`src/rtl/agc_mode_controller.sv`:
```
// AGC loop sequencer: measures the I/Q output amplitude against the reference level and selects
// acquisition or tracking coefficients, with lock/unlock detection, hold and acquisition timeout.
module agc_mode_controller #(
    parameter int                     W_IN_MODULE = 26,
    parameter int                     FILTERWIDTH = 13,
    parameter int                     RWIDTH      = 8,
    parameter int                     CNTWIDTH    = 16,
    parameter int                     TOL_SHIFT   = 3,
    parameter int                     LOCK_CNT    = 64,
    parameter int                     UNLOCK_CNT  = 16,
    parameter int                     ACQ_TIMEOUT = 4096,
    parameter logic [FILTERWIDTH-1:0] ACQ_FILT    = 13'h0800,
    parameter logic [FILTERWIDTH-1:0] ACQ_ERR     = 13'h0400,
    parameter logic [FILTERWIDTH-1:0] TRK_FILT    = 13'h0100,
    parameter logic [FILTERWIDTH-1:0] TRK_ERR     = 13'h0040,
    parameter logic [RWIDTH-1:0]      R_DEFAULT   = 8'h40
) (
    input  logic                          clk,
    input  logic                          rst_n,
    input  logic                          cfg_wr,
    input  logic [2:0]                    cfg_addr,
    input  logic [15:0]                   cfg_data,
    input  logic                          hold,
    input  logic                          Valid_In,
    input  logic signed [W_IN_MODULE-1:0] InputI,
    input  logic signed [W_IN_MODULE-1:0] InputQ,
    output logic [FILTERWIDTH-1:0]        Filter_Coefficient,
    output logic [FILTERWIDTH-1:0]        Error_Coefficient,
    output logic [RWIDTH-1:0]             R_level,
    output logic [1:0]                    state,
    output logic                          locked,
    output logic                          acq_timeout
);

    localparam int W  = W_IN_MODULE;
    localparam int WA = W - 1;
    localparam int WT = W + 2;
    localparam logic [CNTWIDTH-1:0] CNT_ONE     = CNTWIDTH'(1);
    localparam logic [CNTWIDTH-1:0] LOCK_LAST   = CNTWIDTH'(LOCK_CNT - 1);
    localparam logic [CNTWIDTH-1:0] UNLOCK_LAST = CNTWIDTH'(UNLOCK_CNT - 1);
    localparam logic [CNTWIDTH-1:0] ACQ_LAST    = CNTWIDTH'(ACQ_TIMEOUT - 1);
    localparam logic [CNTWIDTH-1:0] ACQ_SAT     = CNTWIDTH'(ACQ_TIMEOUT);

    typedef enum logic [1:0] {
        ST_IDLE    = 2'd0,
        ST_ACQUIRE = 2'd1,
        ST_TRACK   = 2'd2,
        ST_HOLD    = 2'd3
    } state_t;

    state_t                  state_q, state_d;
    logic                    held_trk_q, held_trk_d;
    logic [CNTWIDTH-1:0]     lock_cnt_q, lock_cnt_d;
    logic [CNTWIDTH-1:0]     unlock_cnt_q, unlock_cnt_d;
    logic [CNTWIDTH-1:0]     acq_cnt_q, acq_cnt_d;
    logic                    acq_timeout_q, acq_timeout_d;
    logic                    enable_q, enable_d;
    logic [FILTERWIDTH-1:0]  acq_filt_q, acq_filt_d, acq_err_q, acq_err_d;
    logic [FILTERWIDTH-1:0]  trk_filt_q, trk_filt_d, trk_err_q, trk_err_d;
    logic [RWIDTH-1:0]       r_cfg_q, r_cfg_d;
    logic [FILTERWIDTH-1:0]  filt_q, filt_d, err_q, err_d;
    logic [RWIDTH-1:0]       r_out_q, r_out_d;
    logic                    s0_valid_q, s0_valid_d, s1_valid_q, s1_valid_d, s2_valid_q, s2_valid_d;
    logic [W-1:0]            s0_i_q, s0_i_d, s0_q_q, s0_q_d;
    logic [WA-1:0]           s1_abs_i_q, s1_abs_i_d, s1_abs_q_q, s1_abs_q_d;
    logic                    s2_in_win_q, s2_in_win_d;
    logic [WA-1:0]           mag_max, mag_min;
    logic [WT-1:0]           mag, target, diff, tol;
    logic                    win_now;
    logic                    clear_cnt, timeout_set, clear_timeout;
    logic                    unused_cfg;

    assign unused_cfg = ^cfg_data[15:FILTERWIDTH];

    // The most negative input has no positive twin in W bits, so it saturates to the largest magnitude.
    function automatic logic [WA-1:0] abs_sat(input logic [W-1:0] x);
        logic [W-1:0] neg;
        neg = -x;
        if (!x[W-1])        abs_sat = x[WA-1:0];
        else if (neg[W-1])  abs_sat = '1;
        else                abs_sat = neg[WA-1:0];
    endfunction

    always_comb begin
        enable_d   = enable_q;
        acq_filt_d = acq_filt_q;
        acq_err_d  = acq_err_q;
        trk_filt_d = trk_filt_q;
        trk_err_d  = trk_err_q;
        r_cfg_d    = r_cfg_q;
        if (cfg_wr) begin
            case (cfg_addr)
                3'd0:    acq_filt_d = cfg_data[FILTERWIDTH-1:0];
                3'd1:    acq_err_d  = cfg_data[FILTERWIDTH-1:0];
                3'd2:    trk_filt_d = cfg_data[FILTERWIDTH-1:0];
                3'd3:    trk_err_d  = cfg_data[FILTERWIDTH-1:0];
                3'd4:    r_cfg_d    = cfg_data[RWIDTH-1:0];
                3'd5:    enable_d   = cfg_data[0];
                default: ;
            endcase
        end
        clear_timeout = cfg_wr && (cfg_addr == 3'd5) && cfg_data[1];
    end

    // Valid_In qualifies InputI/InputQ in the same cycle; there is no back-pressure. The valid bits
    // shift every cycle while the data registers only load on a qualified sample.
    always_comb begin
        s0_valid_d  = Valid_In;
        s0_i_d      = Valid_In ? InputI : s0_i_q;
        s0_q_d      = Valid_In ? InputQ : s0_q_q;
        s1_valid_d  = s0_valid_q;
        s1_abs_i_d  = s0_valid_q ? abs_sat(s0_i_q) : s1_abs_i_q;
        s1_abs_q_d  = s0_valid_q ? abs_sat(s0_q_q) : s1_abs_q_q;

        if (s1_abs_i_q >= s1_abs_q_q) begin
            mag_max = s1_abs_i_q;
            mag_min = s1_abs_q_q;
        end else begin
            mag_max = s1_abs_q_q;
            mag_min = s1_abs_i_q;
        end
        mag     = WT'(mag_max) + WT'(mag_min >> 1);
        target  = WT'({r_out_q, 12'b0});
        diff    = (mag >= target) ? (mag - target) : (target - mag);
        tol     = target >> TOL_SHIFT;
        win_now = (diff <= tol);

        s2_valid_d  = s1_valid_q;
        s2_in_win_d = s1_valid_q ? win_now : s2_in_win_q;
    end

    always_comb begin
        state_d      = state_q;
        held_trk_d   = held_trk_q;
        lock_cnt_d   = lock_cnt_q;
        unlock_cnt_d = unlock_cnt_q;
        acq_cnt_d    = acq_cnt_q;
        clear_cnt    = 1'b0;
        timeout_set  = 1'b0;
        if (!enable_q) begin
            state_d   = ST_IDLE;
            clear_cnt = 1'b1;
        end else begin
            case (state_q)
                ST_IDLE: begin
                    state_d   = ST_ACQUIRE;
                    clear_cnt = 1'b1;
                end
                ST_ACQUIRE: begin
                    if (hold) begin
                        state_d    = ST_HOLD;
                        held_trk_d = 1'b0;
                        clear_cnt  = 1'b1;
                    end else if (s2_valid_q) begin
                        if (acq_cnt_q != ACQ_SAT) begin
                            acq_cnt_d   = acq_cnt_q + CNT_ONE;
                            timeout_set = (acq_cnt_q == ACQ_LAST);
                        end
                        if (!s2_in_win_q) begin
                            lock_cnt_d = '0;
                        end else if (lock_cnt_q == LOCK_LAST) begin
                            state_d   = ST_TRACK;
                            clear_cnt = 1'b1;
                        end else begin
                            lock_cnt_d = lock_cnt_q + CNT_ONE;
                        end
                    end
                end
                ST_TRACK: begin
                    if (hold) begin
                        state_d    = ST_HOLD;
                        held_trk_d = 1'b1;
                        clear_cnt  = 1'b1;
                    end else if (s2_valid_q) begin
                        if (s2_in_win_q) begin
                            unlock_cnt_d = '0;
                        end else if (unlock_cnt_q == UNLOCK_LAST) begin
                            state_d   = ST_ACQUIRE;
                            clear_cnt = 1'b1;
                        end else begin
                            unlock_cnt_d = unlock_cnt_q + CNT_ONE;
                        end
                    end
                end
                default: begin
                    clear_cnt = 1'b1;
                    if (!hold) begin
                        if (held_trk_q) state_d = ST_TRACK;
                        else            state_d = ST_ACQUIRE;
                    end
                end
            endcase
        end
        if (clear_cnt) begin
            lock_cnt_d   = '0;
            unlock_cnt_d = '0;
            acq_cnt_d    = '0;
        end
        acq_timeout_d = acq_timeout_q;
        if (timeout_set)        acq_timeout_d = 1'b1;
        else if (clear_timeout) acq_timeout_d = 1'b0;
    end

    always_comb begin
        filt_d  = filt_q;
        err_d   = '0;
        r_out_d = r_cfg_q;
        case (state_q)
            ST_IDLE:    filt_d = acq_filt_q;
            ST_ACQUIRE: begin
                filt_d = acq_filt_q;
                err_d  = acq_err_q;
            end
            ST_TRACK:   begin
                filt_d = trk_filt_q;
                err_d  = trk_err_q;
            end
            default:    ;
        endcase
    end

    always_ff @(posedge clk or negedge rst_n) begin
        if (!rst_n) begin
            state_q       <= ST_IDLE;
            held_trk_q    <= 1'b0;
            lock_cnt_q    <= '0;
            unlock_cnt_q  <= '0;
            acq_cnt_q     <= '0;
            acq_timeout_q <= 1'b0;
            enable_q      <= 1'b0;
            acq_filt_q    <= ACQ_FILT;
            acq_err_q     <= ACQ_ERR;
            trk_filt_q    <= TRK_FILT;
            trk_err_q     <= TRK_ERR;
            r_cfg_q       <= R_DEFAULT;
            filt_q        <= ACQ_FILT;
            err_q         <= '0;
            r_out_q       <= R_DEFAULT;
            s0_valid_q    <= 1'b0;
            s1_valid_q    <= 1'b0;
            s2_valid_q    <= 1'b0;
            s0_i_q        <= '0;
            s0_q_q        <= '0;
            s1_abs_i_q    <= '0;
            s1_abs_q_q    <= '0;
            s2_in_win_q   <= 1'b0;
        end else begin
            state_q       <= state_d;
            held_trk_q    <= held_trk_d;
            lock_cnt_q    <= lock_cnt_d;
            unlock_cnt_q  <= unlock_cnt_d;
            acq_cnt_q     <= acq_cnt_d;
            acq_timeout_q <= acq_timeout_d;
            enable_q      <= enable_d;
            acq_filt_q    <= acq_filt_d;
            acq_err_q     <= acq_err_d;
            trk_filt_q    <= trk_filt_d;
            trk_err_q     <= trk_err_d;
            r_cfg_q       <= r_cfg_d;
            filt_q        <= filt_d;
            err_q         <= err_d;
            r_out_q       <= r_out_d;
            s0_valid_q    <= s0_valid_d;
            s1_valid_q    <= s1_valid_d;
            s2_valid_q    <= s2_valid_d;
            s0_i_q        <= s0_i_d;
            s0_q_q        <= s0_q_d;
            s1_abs_i_q    <= s1_abs_i_d;
            s1_abs_q_q    <= s1_abs_q_d;
            s2_in_win_q   <= s2_in_win_d;
        end
    end

    assign state              = state_q;
    assign locked             = (state_q == ST_TRACK);
    assign acq_timeout        = acq_timeout_q;
    assign Filter_Coefficient = filt_q;
    assign Error_Coefficient  = err_q;
    assign R_level            = r_out_q;

endmodule
```
`config.mk`:
```
export PLATFORM = ihp-sg13g2
export DESIGN_NAME = agc_mode_controller
export DESIGN_NICKNAME = d
export VERILOG_FILES = /design/src/rtl/agc_mode_controller.sv
export SDC_FILE = /design/constraint.sdc
export NUM_CORES = 1
export LEC_CHECK = 0
export BUFFER_PORTS_ARGS = -buffer_cell sg13g2_buf_2
export CAP_MARGIN = 10
export CORE_UTILIZATION = 60
export CTS_BUF_LIST = sg13g2_buf_2 sg13g2_buf_4 sg13g2_buf_8
export DETAILED_ROUTE_END_ITERATION = 8
export MAX_ROUTING_LAYER = Metal4
export PLACE_DENSITY = 0.81
export RECOVER_POWER = 25
export SYNTH_ARGS = -nofsm -noshare
export SYNTH_HDL_FRONTEND = slang
export SYNTH_SLANG_ARGS = --single-unit
```
`constraint.sdc`:
```
create_clock -name clk -period 7.38 [get_ports clk]
set_input_delay 1.476 -clock clk [delete_from_list [all_inputs] [get_ports clk]]
set_output_delay 1.476 -clock clk [all_outputs]
set_load 0.03 [all_outputs]
```
==> run_summary.xml, run 1 <==
<?xml version="1.0" encoding="UTF-8"?>
<metrics>
  <group name="worst_setup_path">
    <metric name="cp_max_fo" unit="">8</metric>
    <metric name="cp-start-kind" unit="">register</metric>
    <metric name="timing.rr.end" unit="">s2_in_win_q</metric>
    <metric name="cp.arrival" unit="ns">5.72</metric>
    <metric name="reg2reg_slack" unit="ns">1.81</metric>
    <metric name="criticalPathCategory" unit="">register to register</metric>
    <metric name="reg2reg_from" unit="">s1_abs_i_q[23]</metric>
    <metric name="endpoint_kind" unit="">register</metric>
    <metric name="critPathRequiredTime" unit="ns">7.53</metric>
    <metric name="reg2regPathDepth" unit="">27</metric>
  </group>
  <group name="floorplan">
    <metric name="die-width" unit="um">254</metric>
    <metric name="tap_cells" unit="">0</metric>
    <metric name="floorplan.core_area" unit="um2">47100</metric>
    <metric name="design.die.area" unit="um2">64400</metric>
    <metric name="start_util" unit="%">61.1</metric>
    <metric name="top_level_ports" unit="">114</metric>
    <metric name="die-height" unit="um">254</metric>
    <metric name="rows" unit="">57</metric>
  </group>
  <group name="cells_and_area">
    <metric name="final_cell_mix" unit="">253 x dfrbpq_1, 179 x nor2_1, 147 x buf_1, 137 x mux2_1, 125 x nand2_1</metric>
    <metric name="finalCoreUtilization" unit="%">63.0</metric>
    <metric name="n_fill_cell" unit="">2357</metric>
    <metric name="num-nets-final" unit="">1980</metric>
    <metric name="final_common_cell" unit="">dfrbpq_1</metric>
    <metric name="areaGrowthSynthToFinish" unit="%">3.23</metric>
    <metric name="layout-drive-gt1-share" unit="%">8.40</metric>
    <metric name="stdcell_count" unit="">1904</metric>
    <metric name="n_antenna_cell" unit="">0</metric>
  </group>
  <group name="detailed_routing">
    <metric name="first_pass_iters" unit="">5</metric>
    <metric name="via_per_inst" unit="">6.73</metric>
    <metric name="post_detailed_routing_wire_length" unit="um">51500</metric>
    <metric name="remaining_drc_errors" unit="">0</metric>
    <metric name="detail-route-antenna-nets" unit="">0</metric>
    <metric name="metal3_wirelength" unit="um">23500</metric>
    <metric name="total_metal4_wirelength_after_detailed_routing" unit="um">2200</metric>
    <metric name="routedLengthmetal2" unit="um">25800</metric>
    <metric name="violation_count_after_the_first_detailed_routing_iteration" unit="">952</metric>
    <metric name="vias" unit="">12800</metric>
    <metric name="detail_route.wl_per_cell" unit="um">27.0</metric>
  </group>
  <group name="clock_tree">
    <metric name="cts.htree.levels" unit="">3</metric>
    <metric name="cts_setup_buffers" unit="">0</metric>
    <metric name="worst_setup_hold_path_clk_slew" unit="ns">0.03</metric>
    <metric name="cts_resized" unit="">0</metric>
    <metric name="cts_buffers" unit="">41</metric>
    <metric name="clock_tree.buffer_depth" unit="">3</metric>
    <metric name="clock_tree.root_cell" unit="">buf_8</metric>
    <metric name="tritoncts_num_sinks" unit="">253</metric>
    <metric name="clock_latency" unit="ns">0.29</metric>
    <metric name="cts_tree" unit="">done</metric>
    <metric name="cts.hold.buffers_added" unit="">0</metric>
  </group>
  <group name="yosys">
    <metric name="sequential_cell_area_fraction_in_the_yosys_report" unit="%">43.1</metric>
    <metric name="mappedNetlistNets" unit="">1890</metric>
    <metric name="synth_seq_cells" unit="">253</metric>
    <metric name="synth.cell_area" unit="um2">28700</metric>
    <metric name="synthCells" unit="">1814</metric>
    <metric name="synth-compound-area-share" unit="%">13.0</metric>
    <metric name="netlist-cell-type-count" unit="">37</metric>
    <metric name="post_synth.cell_area_avg" unit="um2">15.8</metric>
    <metric name="synth-simple-area-share" unit="%">17.4</metric>
    <metric name="synth.yosys.warnings" unit="">1</metric>
    <metric name="synth_ff_type" unit="">dfrbpq_1</metric>
    <metric name="yosys-mux-area-fraction" unit="%">8.65</metric>
    <metric name="post_synth_xor_area_fraction" unit="%">8.59</metric>
    <metric name="dominant_combinational_cell_family_by_area_after_synthesis" unit="">simple AND/OR/NAND/NOR gates</metric>
  </group>
  <group name="placement">
    <metric name="dp_hpwl" unit="um">40200</metric>
    <metric name="dp.cells" unit="">1861</metric>
    <metric name="place.port_buffers" unit="">110</metric>
    <metric name="routabilityCongestion" unit="">0.639</metric>
  </group>
  <group name="timing">
    <metric name="clock-skew-final" unit="ns">0.0132</metric>
    <metric name="rsz0062_at_grt" unit="">false</metric>
    <metric name="max_slew_margin" unit="%">68.4</metric>
    <metric name="number_of_max_slew_violations_in_the_final_report" unit="">0</metric>
    <metric name="drv_fanout" unit="">0</metric>
    <metric name="tightestPinTransition" unit="ns">0.793</metric>
    <metric name="max_clock_freq" unit="MHz">179</metric>
    <metric name="setup-violations-final" unit="">0</metric>
    <metric name="finalSetupTns" unit="ns">0</metric>
    <metric name="report.final.hold_viol_count" unit="">0</metric>
    <metric name="timing.final.crit_share" unit="%">75.5</metric>
    <metric name="min_period" unit="ns">5.57</metric>
    <metric name="hold_ws" unit="ns">0.209</metric>
  </group>
  <group name="global_route">
    <metric name="antenna_found_initial" unit="">0</metric>
    <metric name="global_route.overflow_total" unit="">0</metric>
    <metric name="gr-usage-metal4" unit="%">0.195</metric>
    <metric name="first_global_vias" unit="">13100</metric>
    <metric name="grt.metal3_usage" unit="%">16.9</metric>
    <metric name="grt_util_all_layers" unit="%">14.5</metric>
    <metric name="gr-max-usage-layer" unit="">Metal2</metric>
    <metric name="first_pass_grt_wire_length" unit="um">83200</metric>
    <metric name="grt.metal2_usage" unit="%">25.7</metric>
    <metric name="grt_max_degree" unit="">9</metric>
  </group>
  <group name="pwr">
    <metric name="power.share.combinational" unit="%">34.7</metric>
    <metric name="leakagePower" unit="nW">1250</metric>
    <metric name="power.share.sequential" unit="%">49.0</metric>
    <metric name="pwr_density_cell" unit="nW/um2">155</metric>
    <metric name="max_rail_drop_vdd" unit="mV">2.33</metric>
    <metric name="internal_power" unit="mW">3.17</metric>
    <metric name="power_switching_share" unit="%">30.8</metric>
    <metric name="p_switching" unit="mW">1.41</metric>
    <metric name="clockPowerShare" unit="%">16.4</metric>
  </group>
  <group name="hold_path">
    <metric name="worst_hold_path_type" unit="">register to register</metric>
    <metric name="min_to" unit="">R_level[3]</metric>
    <metric name="hp-start" unit="">r_cfg_q[3]</metric>
    <metric name="worst_hold_path.num_cells" unit="">0</metric>
  </group>
  <group name="flow_run">
    <metric name="drv.max_cap_violation_count" unit="">0</metric>
  </group>
  <group name="run_status">
    <metric name="run_status" unit="">finished, final reports clean</metric>
  </group>
</metrics>
[worst max-delay path: stages, from the launching register on]
cell      delay, ns
dfrbpq_1       0.25
nand2b_2       0.06
nor2_1         0.04
o21ai_1        0.30
nand4_1        0.20
a221oi_1       0.35
a21o_1         0.30
buf_1          0.23
buf_1          0.24
buf_1          0.19
mux2_1         0.17
nand2b_1       0.10
a21oi_2        0.17
or4_1          0.22
a21o_1         0.21
nand2_1        0.13
a221oi_1       0.31
xor2_1         0.28
and3_1         0.13
a221oi_1       0.21
nand3_1        0.33
nand2_2        0.14
buf_1          0.22
xnor2_1        0.17
a21oi_2        0.08
a221oi_1       0.16
nand4_1        0.16
a22oi_1        0.10
[cell usage after synthesis (24+ instances only)]
library cell	n	share of area, %
inv_1	105	2.0
nand3_1	50	1.6
buf_2	29	0.92
a21oi_1	100	3.2
nor2_1	179	4.5
xnor2_1	91	4.6
a221oi_1	35	1.8
nand4_1	25	0.95
nand2_1	125	3.2
dfrbpq_1	253	43
a22oi_1	92	3.5
buf_1	135	3.4
nor2b_1	34	1.1
nor3_1	41	1.3
mux2_1	137	8.7
nand2b_1	46	1.5
xor2_1	79	4.0
a21o_1	24	1.1
o21ai_1	104	3.3
[power by group through the flow]
stage / clock (mW) / combinational [mW] / sequential [mW]
after floorplan: 0 / 1.30 / 2.25
after global placement: 0 / 1.50 / 2.25
after detailed placement: 0 / 1.56 / 2.26
after CTS: 0.756 / 1.57 / 2.24
after global routing: 0.808 / 1.74 / 2.26
final: 0.752 / 1.59 / 2.25
[kinds of logic after synthesis]
logic type | count (synthesis)
muxes | 137
and+or+nand+nor | 583
AOI/OAI and AO/OA | 360
xor gates and xnor gates | 170
buffers and inverters | 311
DFF | 253
[layer usage]
layer | share of wire (%) | vias to the layer above
Metal1 | - | 6498
Metal3 | 46 | 432
Metal4 | 4.3 | 0
Metal5 | 0 | -
Metal2 | 50 | 5886
[registers in the layout (all words and copies together) (netlist names), 2 cells and up]
register and count:
s0_i_q 26, acq_err_q 13, trk_err_q 13, lock_cnt_q 16, R_level 8, acq_filt_q 13, Filter_Coefficient 13, Error_Coefficient 13
s0_q_q 26, r_cfg_q 8, trk_filt_q 13, s1_abs_q_q 25, acq_cnt_q 16, state 2, unlock_cnt_q 16, s1_abs_i_q 25
[worst max-delay path by stage]
| stage | start | to | cells after the start |
|---|---|---|---|
| floorplan | s1_abs_q_q[12] | s2_in_win_q | 32 |
| global placement | s1_abs_i_q[12] | s2_in_win_q | 28 |
| detailed placement | s1_abs_q_q[20] | s2_in_win_q | 28 |
| CTS | s1_abs_q_q[20] | s2_in_win_q | 28 |
| global route | s1_abs_i_q[23] | s2_in_win_q | 27 |
| finish | s1_abs_i_q[23] | s2_in_win_q | 27 |
[metrics by stage]
step | cell area, um2 | total power [mW] | setup WS [ns]
2_1_floorplan | 28700 | 3.55 | 3.57
3_3_place_gp | 28700 | 3.76 | 2.10
3_5_place_dp | 28700 | 3.82 | 1.91
4_1_cts | 29700 | 4.57 | 1.89
5_1_grt | 29700 | 4.81 | 1.34
6_report | 29700 | 4.59 | 1.81
[cell type report]
class	instances	area, um2	area share (%)
clock buffers	41	967	3.26
clock inverters	2	12.7	0.0428
flip-flops and latches	253	12400	41.8
repair buffers	252	2020	6.81
multi-input cells	1250	13700	46.1
inverters	106	582	1.96
No activity file was read; power rests on OpenSTA's default activity.
==> run 2, diff against run 1 <==
- clock period: 7.38 -> 5.15 ns (I/O delays scaled with it)
==> run 2 against run 1 <==
Net effect:
- register-to-register slack worse by 1.5 ns
- count of clock-buffer cells in the layout is the same
- non-clock buffer count increased by 9
- worst setup slack got worse by 1.5 ns
- combinational power up 44%
- sequential power rose by 43%
- via count decreased by 0.55%
- final cell count up 0.47%
- total power is 43% higher
==> run_summary.xml, run 2 (same netlist as run 1, synthesis figures left out) <==
<?xml version="1.0" encoding="UTF-8"?>
<metrics>
  <group name="detailed_routing">
    <metric name="total_metal4_wirelength_after_detailed_routing" unit="um">1850</metric>
    <metric name="via_per_inst" unit="">6.66</metric>
    <metric name="post_detailed_routing_wire_length" unit="um">50800</metric>
    <metric name="metal3_wirelength" unit="um">23600</metric>
    <metric name="remaining_drc_errors" unit="">0</metric>
    <metric name="routedLengthmetal2" unit="um">25400</metric>
    <metric name="detail_route.wl_per_cell" unit="um">26.6</metric>
    <metric name="violation_count_after_the_first_detailed_routing_iteration" unit="">918</metric>
    <metric name="vias" unit="">12700</metric>
    <metric name="top_layer_used" unit="">Metal4</metric>
    <metric name="detail-route-antenna-nets" unit="">0</metric>
    <metric name="first_pass_iters" unit="">4</metric>
  </group>
  <group name="floorplan">
    <metric name="floorplan.core_area" unit="um2">47100</metric>
    <metric name="die-height" unit="um">254</metric>
    <metric name="tap_cells" unit="">0</metric>
    <metric name="rows" unit="">57</metric>
    <metric name="design.die.area" unit="um2">64400</metric>
    <metric name="die-width" unit="um">254</metric>
    <metric name="start_util" unit="%">61.1</metric>
    <metric name="top_level_ports" unit="">114</metric>
  </group>
  <group name="cells_and_area">
    <metric name="num-nets-final" unit="">1989</metric>
    <metric name="final_cell_mix" unit="">253 x dfrbpq_1, 178 x nor2_1, 153 x buf_1, 137 x mux2_1, 125 x nand2_1</metric>
    <metric name="reg_top3" unit="">s0_i_q x26, s0_q_q x26</metric>
    <metric name="n_antenna_cell" unit="">0</metric>
    <metric name="final_common_cell" unit="">dfrbpq_1</metric>
    <metric name="layout-drive-gt1-share" unit="%">8.57</metric>
    <metric name="areaGrowthSynthToFinish" unit="%">3.49</metric>
  </group>
  <group name="worst_setup_path">
    <metric name="reg2regPathDepth" unit="">26</metric>
    <metric name="criticalPathCategory" unit="">register to register</metric>
    <metric name="endpoint_kind" unit="">register</metric>
    <metric name="cp_max_fo" unit="">8</metric>
    <metric name="cp.arrival" unit="ns">4.95</metric>
    <metric name="cp-start-kind" unit="">register</metric>
    <metric name="critPathRequiredTime" unit="ns">5.30</metric>
  </group>
  <group name="pwr">
    <metric name="clockPowerShare" unit="%">16.3</metric>
    <metric name="leakagePower" unit="nW">1250</metric>
    <metric name="power.share.sequential" unit="%">48.9</metric>
    <metric name="internal_power" unit="mW">4.57</metric>
    <metric name="pwr_density_cell" unit="nW/um2">221</metric>
    <metric name="power.share.combinational" unit="%">34.8</metric>
    <metric name="max_rail_drop_vdd" unit="mV">3.40</metric>
    <metric name="power_switching_share" unit="%">30.5</metric>
    <metric name="p_switching" unit="mW">2.01</metric>
  </group>
  <group name="global_route">
    <metric name="first_pass_grt_wire_length" unit="um">81200</metric>
    <metric name="grt_max_degree" unit="">9</metric>
    <metric name="first_global_vias" unit="">12800</metric>
    <metric name="grt_util_all_layers" unit="%">14.1</metric>
    <metric name="antenna_found_initial" unit="">0</metric>
    <metric name="global_route.overflow_total" unit="">0</metric>
  </group>
  <group name="clock_tree">
    <metric name="clock_tree.root_cell" unit="">buf_8</metric>
    <metric name="tritoncts_num_sinks" unit="">253</metric>
    <metric name="clock_latency" unit="ns">0.28</metric>
    <metric name="cts_buffers" unit="">41</metric>
    <metric name="clock_tree.buffer_depth" unit="">3</metric>
    <metric name="cts.hold.buffers_added" unit="">0</metric>
    <metric name="worst_setup_hold_path_clk_slew" unit="ns">0.03</metric>
    <metric name="cts.htree.levels" unit="">3</metric>
    <metric name="cts_tree" unit="">done</metric>
  </group>
  <group name="timing">
    <metric name="number_of_max_slew_violations_in_the_final_report" unit="">0</metric>
    <metric name="post_layout_worst_setup_margin" unit="ns">0.355</metric>
    <metric name="setup-violations-final" unit="">0</metric>
    <metric name="report.final.hold_viol_count" unit="">0</metric>
    <metric name="rsz0062_at_grt" unit="">false</metric>
    <metric name="max_clock_freq" unit="MHz">209</metric>
    <metric name="clock-skew-final" unit="ns">0.0118</metric>
    <metric name="tightestPinTransition" unit="ns">0.398</metric>
    <metric name="drv_fanout" unit="">0</metric>
    <metric name="finalSetupTns" unit="ns">0</metric>
    <metric name="max_slew_margin" unit="%">84.1</metric>
    <metric name="timing.final.crit_share" unit="%">93.1</metric>
    <metric name="min_period" unit="ns">4.79</metric>
  </group>
  <group name="placement">
    <metric name="place.port_buffers" unit="">110</metric>
    <metric name="pre_cts_slack" unit="ns">0.359</metric>
    <metric name="routabilityCongestion" unit="">0.642</metric>
    <metric name="dp_hpwl" unit="um">39600</metric>
  </group>
  <group name="run_status">
    <metric name="run_status" unit="">finished, final reports clean</metric>
  </group>
  <group name="hold_path">
    <metric name="worst_hold_path_type" unit="">register to register</metric>
    <metric name="worst_hold_path.num_cells" unit="">0</metric>
  </group>
  <group name="flow_run">
    <metric name="drv.max_cap_violation_count" unit="">0</metric>
  </group>
</metrics>
==> run 2: area by class of cell <==
cell class | instances | area (um2)
clock buffer | 41 | 967
clock inverter | 2 | 12.7
fill | 2357 | 17300
inverter | 106 | 582
multi-input combinational | 1250 | 13700
sequential | 253 | 12400
timing repair buffer | 261 | 2090
==> run 2: power groups by stage <==
stage	clock network [mW]	registers, mW	logic [mW]
after global placement	0	3.23	2.16
after floorplan	0	3.23	1.86
after global routing	1.15	3.24	2.50
final	1.07	3.22	2.29
after detailed placement	0	3.24	2.22
after CTS	1.08	3.22	2.24
==> run 2: through the flow <==
| stage | util [%] | cell area, um2 | hold slack, ns | power (mW) | instances |
|---|---|---|---|---|---|
| 2_1_floorplan | - | 28700 | 0.191 | 5.09 | 1814 |
| 3_3_place_gp | 61.0 | 28700 | 0.197 | 5.39 | 1863 |
| 3_5_place_dp | 61.0 | 28700 | 0.198 | 5.46 | 1863 |
| 4_1_cts | 63.1 | 29700 | 0.207 | 6.53 | 1906 |
| 5_1_grt | 63.2 | 29700 | 0.205 | 6.89 | 1913 |
| 6_report | 63.2 | 29700 | 0.205 | 6.58 | 1913 |
==> run 2: what timing repair did <==
action                                  CTS  global route
endpoints found under the setup margin    0             1
setup buffers                             0             7
hold endpoints to repair                  0             0
resized for setup                         0             2
==> run 2: worst paths after layout <==
kind / start / end / slack [ns]
worst min-delay path: r_cfg_q[2] / R_level[2] / 0.21
min in group asynchronous: rst_n / acq_filt_q[8] / 0.96
worst max-delay path: s1_abs_i_q[12] / s2_in_win_q / 0.36
worst min register to register: r_cfg_q[2] / R_level[2] / 0.21
worst max register to register: s1_abs_i_q[12] / s2_in_win_q / 0.36
max in group asynchronous: rst_n / s0_q_q[9] / 2.73
==> run 2: worst max-delay path, stage by stage, from the launching register on <==
cell and delay (ns):
dfrbpq_1 0.18, buf_1 0.15, or2_1 0.14, a221oi_1 0.19
nand4_1 0.18, a221oi_1 0.16, nand2_2 0.15, a21o_1 0.23
buf_1 0.21, buf_1 0.18, a21o_1 0.16, a221oi_1 0.25
a21o_1 0.21, a21o_1 0.20, nand2_1 0.15, a221oi_1 0.25
o21ai_1 0.17, o21ai_1 0.16, a21oi_2 0.13, or4_1 0.32
nand2_2 0.11, buf_2 0.15, xnor2_1 0.14, a21oi_2 0.08
a221oi_1 0.16, nand4_1 0.18, a22oi_1 0.10
==> run 2: metal layers <==
metal | vias to the layer above | track usage (%)
Metal5 | - | -
Metal1 | 6522 | -
Metal4 | 0 | 0.134
Metal2 | 5844 | 24.6
Metal3 | 379 | 16.9
==> run 3, diff against run 2 <==
- RECOVER_POWER: 25 -> 100
==> run 3 against run 2 <==
Net effect:
- final cell count stayed put
- clock skew grew 0.0011 ns
- critical path type unchanged
- combinational power about the same
- sequential share of layout area grew 0.097 points
- register-to-register slack is essentially flat
- clock power barely moved
- final area decreased by 0.23%
- global-route usage is the same
==> run_summary.xml, run 3 (same netlist as run 1, synthesis figures left out) <==
<?xml version="1.0" encoding="UTF-8"?>
<metrics>
  <group name="run_status">
    <metric name="run_status" unit="">finished, final reports clean</metric>
  </group>
  <group name="detailed_routing">
    <metric name="first_pass_iters" unit="">5</metric>
    <metric name="metal3_wirelength" unit="um">23600</metric>
    <metric name="via_per_inst" unit="">6.63</metric>
    <metric name="routedLengthmetal2" unit="um">25600</metric>
    <metric name="violation_count_after_the_first_detailed_routing_iteration" unit="">888</metric>
    <metric name="total_metal4_wirelength_after_detailed_routing" unit="um">1610</metric>
    <metric name="vias" unit="">12700</metric>
    <metric name="detail-route-antenna-nets" unit="">0</metric>
    <metric name="detail_route.wl_per_cell" unit="um">26.6</metric>
    <metric name="remaining_drc_errors" unit="">0</metric>
    <metric name="post_detailed_routing_wire_length" unit="um">50800</metric>
  </group>
  <group name="cells_and_area">
    <metric name="num-nets-final" unit="">1989</metric>
    <metric name="final_cell_mix" unit="">253 x dfrbpq_1, 191 x buf_1, 178 x nor2_1, 137 x mux2_1, 125 x nand2_1</metric>
    <metric name="layout-drive-gt1-share" unit="%">6.59</metric>
    <metric name="n_antenna_cell" unit="">0</metric>
    <metric name="reg_top3" unit="">s0_i_q x26, s0_q_q x26</metric>
    <metric name="final_common_cell" unit="">dfrbpq_1</metric>
    <metric name="stdcell_count" unit="">1913</metric>
    <metric name="areaGrowthSynthToFinish" unit="%">3.25</metric>
  </group>
  <group name="placement">
    <metric name="dp_hpwl" unit="um">39600</metric>
    <metric name="pre_cts_slack" unit="ns">0.359</metric>
    <metric name="dp.cells" unit="">1863</metric>
    <metric name="routabilityCongestion" unit="">0.642</metric>
    <metric name="place.port_buffers" unit="">110</metric>
  </group>
  <group name="clock_tree">
    <metric name="clock_tree.root_cell" unit="">buf_8</metric>
    <metric name="tritoncts_num_sinks" unit="">253</metric>
    <metric name="cts.htree.levels" unit="">3</metric>
    <metric name="cts_buffers" unit="">41</metric>
    <metric name="cts_tree" unit="">done</metric>
    <metric name="clock_latency" unit="ns">0.29</metric>
    <metric name="worst_setup_hold_path_clk_slew" unit="ns">0.04</metric>
    <metric name="clock_tree.buffer_depth" unit="">3</metric>
    <metric name="cts.hold.buffers_added" unit="">0</metric>
  </group>
  <group name="global_route">
    <metric name="grt_util_all_layers" unit="%">14.1</metric>
    <metric name="first_pass_grt_wire_length" unit="um">81200</metric>
    <metric name="first_global_vias" unit="">12800</metric>
    <metric name="antenna_found_initial" unit="">0</metric>
    <metric name="grt_max_degree" unit="">9</metric>
    <metric name="global_route.overflow_total" unit="">0</metric>
  </group>
  <group name="pwr">
    <metric name="pwr_density_cell" unit="nW/um2">221</metric>
    <metric name="max_rail_drop_vdd" unit="mV">3.04</metric>
    <metric name="leakagePower" unit="nW">1250</metric>
  </group>
  <group name="floorplan">
    <metric name="top_level_ports" unit="">114</metric>
    <metric name="floorplan.core_area" unit="um2">47100</metric>
    <metric name="tap_cells" unit="">0</metric>
    <metric name="die-width" unit="um">254</metric>
    <metric name="design.die.area" unit="um2">64400</metric>
    <metric name="rows" unit="">57</metric>
    <metric name="start_util" unit="%">61.1</metric>
    <metric name="die-height" unit="um">254</metric>
  </group>
  <group name="worst_setup_path">
    <metric name="setup.worst_path.start" unit="">s1_abs_i_q[12]</metric>
    <metric name="reg2regPathDepth" unit="">27</metric>
    <metric name="reg2reg_from" unit="">s1_abs_i_q[12]</metric>
    <metric name="cp-start-kind" unit="">register</metric>
    <metric name="cp.arrival" unit="ns">4.95</metric>
    <metric name="critPathRequiredTime" unit="ns">5.30</metric>
    <metric name="timing.rr.end" unit="">s2_in_win_q</metric>
    <metric name="reg2reg_slack" unit="ns">0.35</metric>
    <metric name="criticalPathCategory" unit="">register to register</metric>
    <metric name="endpoint_kind" unit="">register</metric>
    <metric name="cp_max_fo" unit="">8</metric>
  </group>
  <group name="flow_run">
    <metric name="drv.max_cap_violation_count" unit="">0</metric>
  </group>
  <group name="hold_path">
    <metric name="worst_hold_path.num_cells" unit="">0</metric>
    <metric name="min_to" unit="">R_level[2]</metric>
    <metric name="hp-start" unit="">r_cfg_q[2]</metric>
    <metric name="worst_hold_path_type" unit="">register to register</metric>
  </group>
  <group name="timing">
    <metric name="timing.final.crit_share" unit="%">93.2</metric>
    <metric name="rsz0062_at_grt" unit="">false</metric>
    <metric name="drv_fanout" unit="">0</metric>
    <metric name="setup-violations-final" unit="">0</metric>
    <metric name="max_clock_freq" unit="MHz">208</metric>
    <metric name="min_period" unit="ns">4.80</metric>
    <metric name="post_layout_worst_setup_margin" unit="ns">0.350</metric>
    <metric name="tightestPinTransition" unit="ns">0.403</metric>
    <metric name="max_slew_margin" unit="%">83.9</metric>
    <metric name="clock-skew-final" unit="ns">0.0129</metric>
    <metric name="number_of_max_slew_violations_in_the_final_report" unit="">0</metric>
    <metric name="report.final.hold_viol_count" unit="">0</metric>
    <metric name="finalSetupTns" unit="ns">0</metric>
    <metric name="hold_ws" unit="ns">0.205</metric>
  </group>
</metrics>
==> run 3: cell types whose count changed in the layout (fill, tap and decap cells not counted) <==
cell / delta
buf_1: +38
buf_2: -38
==> run 3: report_power, final <==
group,internal [mW],switching (mW),total (mW)
combinational,0.920,1.35,2.27
sequential,3.04,0.178,3.22
clock,0.589,0.485,1.08
total,4.55,2.01,6.56
==> run 3: through the flow <==
stage,total power [mW],area (um2),utilization (%)
final,6.56,29700,63.0
after global routing,6.87,29700,63.0
after CTS,6.53,29700,63.1
after detailed placement,5.46,28700,61.0
after global placement,5.39,28700,61.0
after floorplan,5.09,28700,-
==> run 3: worst max-delay path by stage <==
stage,slack (ns),cells after the start,endpoint
final,0.35,27,s2_in_win_q
after global routing,0.004,26,s2_in_win_q
after CTS,0.32,25,s2_in_win_q
after detailed placement,0.36,25,s2_in_win_q
after global placement,0.50,27,s2_in_win_q
after floorplan,1.34,32,s2_in_win_q
==> run 3: cell type report <==
type | instances | area (um2)
fill | 2373 | 17400
multi-input combinational | 1250 | 13700
sequential | 253 | 12400
timing repair buffer | 261 | 2020
clock buffer | 41 | 967
inverter | 106 | 582
clock inverter | 2 | 12.7
==> run 3: repair_timing <==
item,in CTS,in global routing
setup buffers,0,7
setup endpoints to repair,0,1
resized for setup,0,2
==> run 3: per-layer routing <==
metal | up-vias | global-route usage (%) | part of all wire, %
Metal5 | - | - | 0
Metal4 | 0 | 0.134 | 3.2
Metal3 | 367 | 16.9 | 46
Metal2 | 5804 | 24.6 | 50
Metal1 | 6518 | - | -
==> run 3: worst max-delay path: stages (launching register included) <==
cell and delay, ns:
dfrbpq_1 0.18, buf_1 0.15, or2_1 0.14, a221oi_1 0.19, nand4_1 0.18, a221oi_1 0.16, nand2_2 0.15, a21oi_2 0.24
buf_2 0.21, buf_1 0.16, mux2_1 0.19, a21o_1 0.12, a221oi_1 0.18, mux2_1 0.20, and3_1 0.18, o21ai_1 0.12
a22oi_1 0.16, a221oi_1 0.14, o21ai_1 0.26, a21oi_2 0.13, or4_1 0.32, nand2_2 0.11, buf_2 0.15, xnor2_1 0.14
a21oi_2 0.08, a221oi_1 0.16, nand4_1 0.18, a22oi_1 0.10
